**config.mk**
```make
export PLATFORM = asap7
export DESIGN_NAME = up_down_monitor
export DESIGN_NICKNAME = d
export VERILOG_FILES = /design/src/rtl/up_down_monitor_pkg.sv /design/src/rtl/up_down_monitor_sat_counter.sv /design/src/rtl/up_down_monitor.sv
export SDC_FILE = /design/constraint.sdc
export NUM_CORES = 1
export LEC_CHECK = 0
export BUFFER_PORTS_ARGS = -buffer_cell BUFx2_ASAP7_75t_R
export CAP_MARGIN = 0
export CORE_AREA = 3 3 8.2 13.4
export CORNER = BC
export CTS_BUF_LIST = BUFx8_ASAP7_75t_R BUFx16f_ASAP7_75t_R
export DETAILED_ROUTE_END_ITERATION = 10
export DIE_AREA = 0 0 11.2 16.4
export GPL_ROUTABILITY_DRIVEN = 0
export PLACE_DENSITY = 0.61
export SETUP_SLACK_MARGIN = 5.0
export SLEW_MARGIN = 5
export SYNTH_ARGS = -nofsm -noshare
export SYNTH_HDL_FRONTEND = slang
export SYNTH_SLANG_ARGS = --single-unit
```
**constraint.sdc**
```tcl
# times in ps, capacitances in fF
create_clock -name clk -period 235 [get_ports clk]
set_input_delay 11.75 -clock clk [delete_from_list [all_inputs] [get_ports clk]]
set_output_delay 11.75 -clock clk [all_outputs]
set_load 5 [all_outputs]
```
**src/rtl/up_down_monitor_pkg.sv**
```systemverilog
// Shared types and default widths for the up/down counter monitor.
// Optional feature macro used by this block: UP_DOWN_MONITOR_STALL_ERR_EN.
package up_down_monitor_pkg;

  typedef enum logic [1:0] {
    EMPTY,
    PRIMED,
    UP,
    DOWN
  } state_t;

  localparam int DEFAULT_CW = 4;
  localparam int DEFAULT_SW = 8;

endpackage

```
**src/rtl/up_down_monitor_sat_counter.sv**
```systemverilog
// W-bit incrementer that sticks at all-ones; reset clears it synchronously.
module sat_counter #(
  parameter int W = 8
) (
  input  logic         clk,
  input  logic         reset,
  input  logic         inc,
  output logic [W-1:0] count
);

  always_ff @(posedge clk) begin
    if (reset) begin
      count <= '0;
    end else if (inc && (count != {W{1'b1}})) begin
      count <= count + 1'b1;
    end
  end

endmodule

```
**src/rtl/up_down_monitor.sv**
```systemverilog
// Watches an up/down counter, tracks its direction and flags wraps, reversals and bad steps.
// Define UP_DOWN_MONITOR_STALL_ERR_EN to treat a repeated value (delta 0) as a step error.
module up_down_monitor
  import up_down_monitor_pkg::*;
#(
  parameter int CW = DEFAULT_CW,
  parameter int SW = DEFAULT_SW
) (
  input  logic          clk,
  input  logic          reset,
  input  logic          sample_valid,
  input  logic [CW-1:0] count_in,
  output logic          locked,
  output logic          dir,
  output logic          wrap_pulse,
  output logic          rev_pulse,
  output logic          step_err,
  output logic [SW-1:0] wrap_count,
  output logic [SW-1:0] err_count
);

  localparam logic [CW-1:0] STEP_ONE = CW'(1);
  localparam logic [CW-1:0] ALL_ONES = '1;
  localparam logic [CW-1:0] ZERO     = '0;

  state_t        state;
  logic [CW-1:0] prev;
  logic [CW-1:0] delta;
  logic          active;
  logic          step_up;
  logic          step_down;
  logic          illegal;
  logic          wrap_evt;

  // Classify the incoming sample against the held one; only meaningful once primed.
  always_comb begin
    delta     = count_in - prev;
    active    = sample_valid && (state != EMPTY);
    step_up   = active && (delta == STEP_ONE);
    step_down = active && (delta == ALL_ONES);
`ifdef UP_DOWN_MONITOR_STALL_ERR_EN
    illegal   = active && !step_up && !step_down;
`else
    illegal   = active && !step_up && !step_down && (delta != ZERO);
`endif
    wrap_evt  = (step_up && (prev == ALL_ONES)) || (step_down && (prev == ZERO));
  end

  always_ff @(posedge clk) begin
    if (reset) begin
      state      <= EMPTY;
      prev       <= '0;
      dir        <= 1'b0;
      locked     <= 1'b0;
      wrap_pulse <= 1'b0;
      rev_pulse  <= 1'b0;
      step_err   <= 1'b0;
    end else begin
      wrap_pulse <= 1'b0;
      rev_pulse  <= 1'b0;
      step_err   <= 1'b0;
      if (sample_valid) begin
        prev <= count_in;
        if (state == EMPTY) begin
          state <= PRIMED;
        end else if (step_up) begin
          state      <= UP;
          locked     <= 1'b1;
          dir        <= 1'b0;
          rev_pulse  <= (state == DOWN);
          wrap_pulse <= wrap_evt;
        end else if (step_down) begin
          state      <= DOWN;
          locked     <= 1'b1;
          dir        <= 1'b1;
          rev_pulse  <= (state == UP);
          wrap_pulse <= wrap_evt;
        end else if (illegal) begin
          state    <= PRIMED;
          locked   <= 1'b0;
          step_err <= 1'b1;
        end
      end
    end
  end

  sat_counter #(.W(SW)) u_wrap_cnt (
    .clk   (clk),
    .reset (reset),
    .inc   (wrap_evt),
    .count (wrap_count)
  );

  sat_counter #(.W(SW)) u_err_cnt (
    .clk   (clk),
    .reset (reset),
    .inc   (illegal),
    .count (err_count)
  );

endmodule

```
* Word level (Yosys, flattened, before mapping)
Index checks and enable logic that the tools add are counted.
** Storage, ports and cells
- Register bits after elaboration :: 27
- Output and inout bits :: 21
** Cells by class
- Equality and inequality tests :: 7
- Bitwise operators :: 2
- Muxes and demuxes :: 14
- Reductions and logical operators :: 25
- Add/sub/neg operators :: 3
** Operators with widths (number)
- adder 8 x 1 -> 8 bit, second input constant :: 2
- inequality test 8 bit, second input constant :: 2
- logical AND 1 bit :: 10
- 2-to-1 mux 1 bit :: 10
- equality test 4 bit, second input constant :: 2
- 2-to-1 mux 2 bit :: 4
- nonzero test 4 bit :: 2
- AND reduction 3 bit :: 2
- OR reduction 5 bit :: 1
- equality test 2 bit, second input constant :: 2
- equality test 4 x 1 -> 1 bit, second input constant :: 1
- zero test 4 bit :: 1
- nonzero test 2 bit :: 2
- subtractor 4 bit :: 1
- nonzero test 3 bit :: 1
- OR reduction 3 bit :: 1
- zero test 1 bit :: 2
- zero test 2 bit :: 1
- NOT 1 bit :: 2
- AND reduction 2 bit :: 1
- logical OR 1 bit :: 1

* Longest topological paths before layout
- Word-level depth :: 11
- Mapped depth :: 10

* Modules after synthesis
A second synthesis with hierarchy kept.
** Unflattened totals
- Cells, all modules :: 174
- Area total of the unflattened synthesis :: 21.608 um2
** Modules (own cells, without submodules)
- sat_counter :: seq. area each 2.333 um2, area each 5.599 um2, times used 2, cells an instance 45
- up_down_monitor :: seq. area each 3.208 um2, area each 10.410 um2, times used 1, cells an instance 84

* Least setup slack after synthesis
No wires, ideal clock.
- Path type :: register to register
- Start :: register prev[1]
- End :: register u_err_cnt.count[2]
- Arrival time :: 243.6 ps
- Setup slack :: -23.8 ps
- Stages on the path, launching flop included :: 11
- Library setup time :: 15.1 ps
- Cells stage by stage :: DFFHQNx1 INVx1 FAx1 XNOR2x2 XNOR2x2 NAND2x1 OR3x1 AND4x1 BUFx3 AND4x1 AO21x1
** Between the ends
- Word-level cells in the longest chain between the ends :: 8
** Ends and longest elaborated chain
- from (decl) :: RTL line up_down_monitor.sv:27 : logic [CW-1:0] prev;
- from (signal assigned) :: RTL line up_down_monitor.sv:63 : prev <= count_in;
- subtractor 4 bit * :: RTL line up_down_monitor.sv:37 : delta = count_in - prev;
- equality test 4 x 1 -> 1 bit :: RTL line up_down_monitor.sv:39 : step_up = active && (delta == STEP_ONE);
- logical AND 1 bit :: RTL line up_down_monitor.sv:39
- zero test 1 bit :: RTL line up_down_monitor.sv:44 : illegal = active && !step_up && !step_down && (delta != ZERO);
- logical AND 1 bit (2 in a row) :: RTL line up_down_monitor.sv:44
- logical AND 1 bit * :: RTL line up_down_monitor.sv:44
- logical AND 1 bit * :: RTL line up_down_monitor_sat_counter.sv:14 : end else if (inc && (count != {W{1'b1}})) begin
- to (signal assigned) :: RTL line up_down_monitor_sat_counter.sv:15 : count <= count + 1'b1;
- to (decl) :: RTL line up_down_monitor_sat_counter.sv:8 : output logic [W-1:0] count
Every way passes the cells marked *; elsewhere a longest branch is shown, timed or not.
A chain may end at the register's enable or synchronous reset.

* Final worst setup path
Ends and elaborated chain as after synthesis.

==> reports/results.ini <==
[floorplanning]
floorplan.initialDensity_pct = 40.48
die_w_um = 11.20
io_pins = 28
die_area_um2 = 183.7
placeable_core_area_um2 = 51.25
fp-row-count = 37
fp.dieH_um = 16.40

[power_and_ir_drop]
peakVddDrop_mv = 5.912
power_density_mw_per_mm2 = 13230
finalPower_mw = 0.3674
power.static_leakage_nw = 18.64

[drt]
drc = 0
m3_wirelength_um = 271
dr.pass1.iters = 2
route.detailed.wl_per_inst_um = 1.579
drt-vias-per-instance = 5.508
final_antenna_net_count = 0
route.layer.m2.wl_um = 141
m4_wirelength_um = 46
finalWirelength_um = 469
via_count = 1636
initialDrtViolationCount = 37

[critical_path]
critical-path-top-cell-by-count = XNOR2x2
worst_setup_path_end_kind = register
critical_path.startpoint_type = register
critical_path.max_stage_delay_ps = 47
worst-setup-path-type = register to register
cp_data_arrival_time_ps = 276
slowest_stage = DFFHQNx1
cp.required_ps = 264
largest_fanout_on_the_critical_path = 5
timing.critical_path.cells = INVx2, FAx1, XNOR2x2, XNOR2x2, OR3x1, OA21x2, AND4x2, AND4x1, AO21x1

[logic_synthesis]
post-synth-top-area-cell = DFFHQNx1
synthesis.area_per_instance_um2 = 0.1228
post_synth_num_cell_types = 27
synth.net_count = 177
netlist_area_um2 = 20.75
seq_area_frac_synth_pct = 37.95
yosys_warnings = 1
synth-seq-cells = 27
synth.area.top_cells = DFFHQNx1, INVx1, NAND2x1
synthesis.instances = 169
synth_largest_type_area_fraction_pct = 37.95

[sta]
grt_setup_unrepaired = yes
slew_violations = 0
final_min_period_over_clock_period_pct = 105.2
final_hold_fails = 0
max_freq_ghz = 4.046
timing.clock.skew_ps = 2.680
slew-limit-headroom_pct = 67.47
worst-slew-pin-transition_ps = 104.1
post-route-worst-setup-slack_ps = -12.14
finalSetupViolations = 14
tns_ps = -104.8
min_period_ps = 247.1

[clock_tree]
cts.clk_slew.worst_paths_ps = 16
clockRootBuffer = BUFx8
htreeDepth = 1
clock_tree_from_tritoncts = built
number_of_buffers_between_clock_root_and_the_deepest_sink = 2
insertion_delay_ps = 36
cts_made_buffers = 3
clock-sinks = 27

[placement]
count_of_placed_standard_cells_including_taps = 285
io_buf_count = 27
dp.final_hpwl_um = 385.7
place_ws_ps = -26.22

[global_routing]
grt_overflow_total = 0
grt_first_pass_wirelength_um = 755
gr-usage-all-layers_pct = 3.176
grt_start_max_net_pins = 22
grt_pass1_vias = 1651

[final_layout]
num-nets-final = 232
post-route-util_pct = 54.20
layout.cells.non_filler = 297
diodes = 0
post_route_cells_drive_above_1_share_pct = 41.26
syn_to_final_growth_pct = 33.87

[status]
failed_checks = setup timing
status = finished with violations

[hold_path]
hold_class = primary input to register

[run]
max_cap_violations = 0

## cells in the final DEF, fill, tap and decap left out, drive strengths merged
cell / instances
BUF: 56
INV: 33
DFFHQN: 27
NAND2: 12
OR3: 11
AO21: 11
OA211: 9
AND3: 9
NOR2: 7
XNOR2: 6
OR4: 6
AND4: 6
OR2: 5
OA21: 5
OAI21: 5
AND2: 3
XOR2: 2
OR5: 2
AOI21: 2
OA222: 1
NOR3: 1
NAND3: 1
AOI221: 1
AND5: 1
FA: 1
## path summary, 6_finish.rpt
kind,depth (start not counted),endpoint,slack [ps],start
setup / recovery,9,u_err_cnt.count[2],-12,prev[1]
hold / removal,2,prev[2],0.8,count_in[2]
setup reg to reg,9,u_err_cnt.count[2],-12,prev[1]
hold reg to reg,1,u_wrap_cnt.count[7],42,u_wrap_cnt.count[7]
## cell usage after synthesis, drive strengths merged
| master | number |
|---|---|
| XOR2 | 2 |
| AO21 | 11 |
| OR4 | 6 |
| OA21 | 5 |
| AND4 | 5 |
| OR2 | 5 |
| XNOR2 | 6 |
| AND5 | 1 |
| AND3 | 9 |
| OR5 | 2 |
| OR3 | 11 |
| DFFHQN | 27 |
| NAND2 | 12 |
| AND2 | 3 |
| AOI21 | 2 |
| NOR3 | 1 |
| INV | 32 |
| NOR2 | 7 |
| OA211 | 9 |
| AOI221 | 1 |
| OA222 | 1 |
| BUF | 4 |
| FA | 1 |
| OAI21 | 5 |
| NAND3 | 1 |
## worst max-delay path: cells and delay by family (launching register included)
kind / cells / cell delay (ps)
flops: 1 / 47
simple gates: 3 / 73
compound gates: 2 / 35
xor+xnor: 2 / 52
fa+ha+maj: 1 / 18
buf+inv: 1 / 11
## report_power, final
group / internal [mW] / leakage [nW] / switching, mW
Clock: 0.0593 / 0.473 / 0.0535
Combinational: 0.0370 / 13.7 / 0.0356
Sequential: 0.178 / 4.46 / 0.00359
## timing repair
action                                 4_1_cts  5_1_grt
hold buffers                                 3        0
setup endpoints to repair                   18       20
setup buffers                                2        2
gates cloned                                 1        0
resized for setup                            5        0
endpoints found under the hold margin        6        0
pin swaps                                   15        9
## through the flow
step	hold WS [ps]	instance area (µm²)
2_1_floorplan	11.30	20.83
3_3_place_gp	32.78	26.32
3_5_place_dp	32.58	26.32
4_1_cts	2.044	27.60
5_1_grt	1.252	27.77
6_report	0.8369	27.77
## state kept, by name (all words and copies together) (netlist names)
register / flops
step_err: 1
locked: 1
u_wrap_cnt.count: 8
wrap_pulse: 1
dir: 1
rev_pulse: 1
u_err_cnt.count: 8
prev: 4
state: 2
## layer usage
metal	part of all wire (%)	global-route usage, %	vias to the layer above
M1	-	-	679
M2	30	4.956	877
M3	58	7.700	64
M4	9.8	1.735	16
M5	1.9	0.7813	0
M6	0	0	0
M7	0	0	-
## area by class of cell
cell class | instances | area, µm²
fillers | 298 | 23.47
multi-input cells | 107 | 11.43
flip-flops and latches | 27 | 7.888
repair buffers | 53 | 4.316
well taps | 74 | 2.158
inverters | 32 | 1.414
clock buffers | 3 | 0.5249
clock inverters | 1 | 0.04374
## cells by family after synthesis
family,synth area share [%]
buffers and inverters,8.222
AND/OR/NAND/NOR,28.74
adder cells (fa/ha/maj),0.9838
flip-flops,37.95
AO/OA/AOI/OAI,17.92
XOR/XNOR,6.184
(Power assumes the default switching activity.)
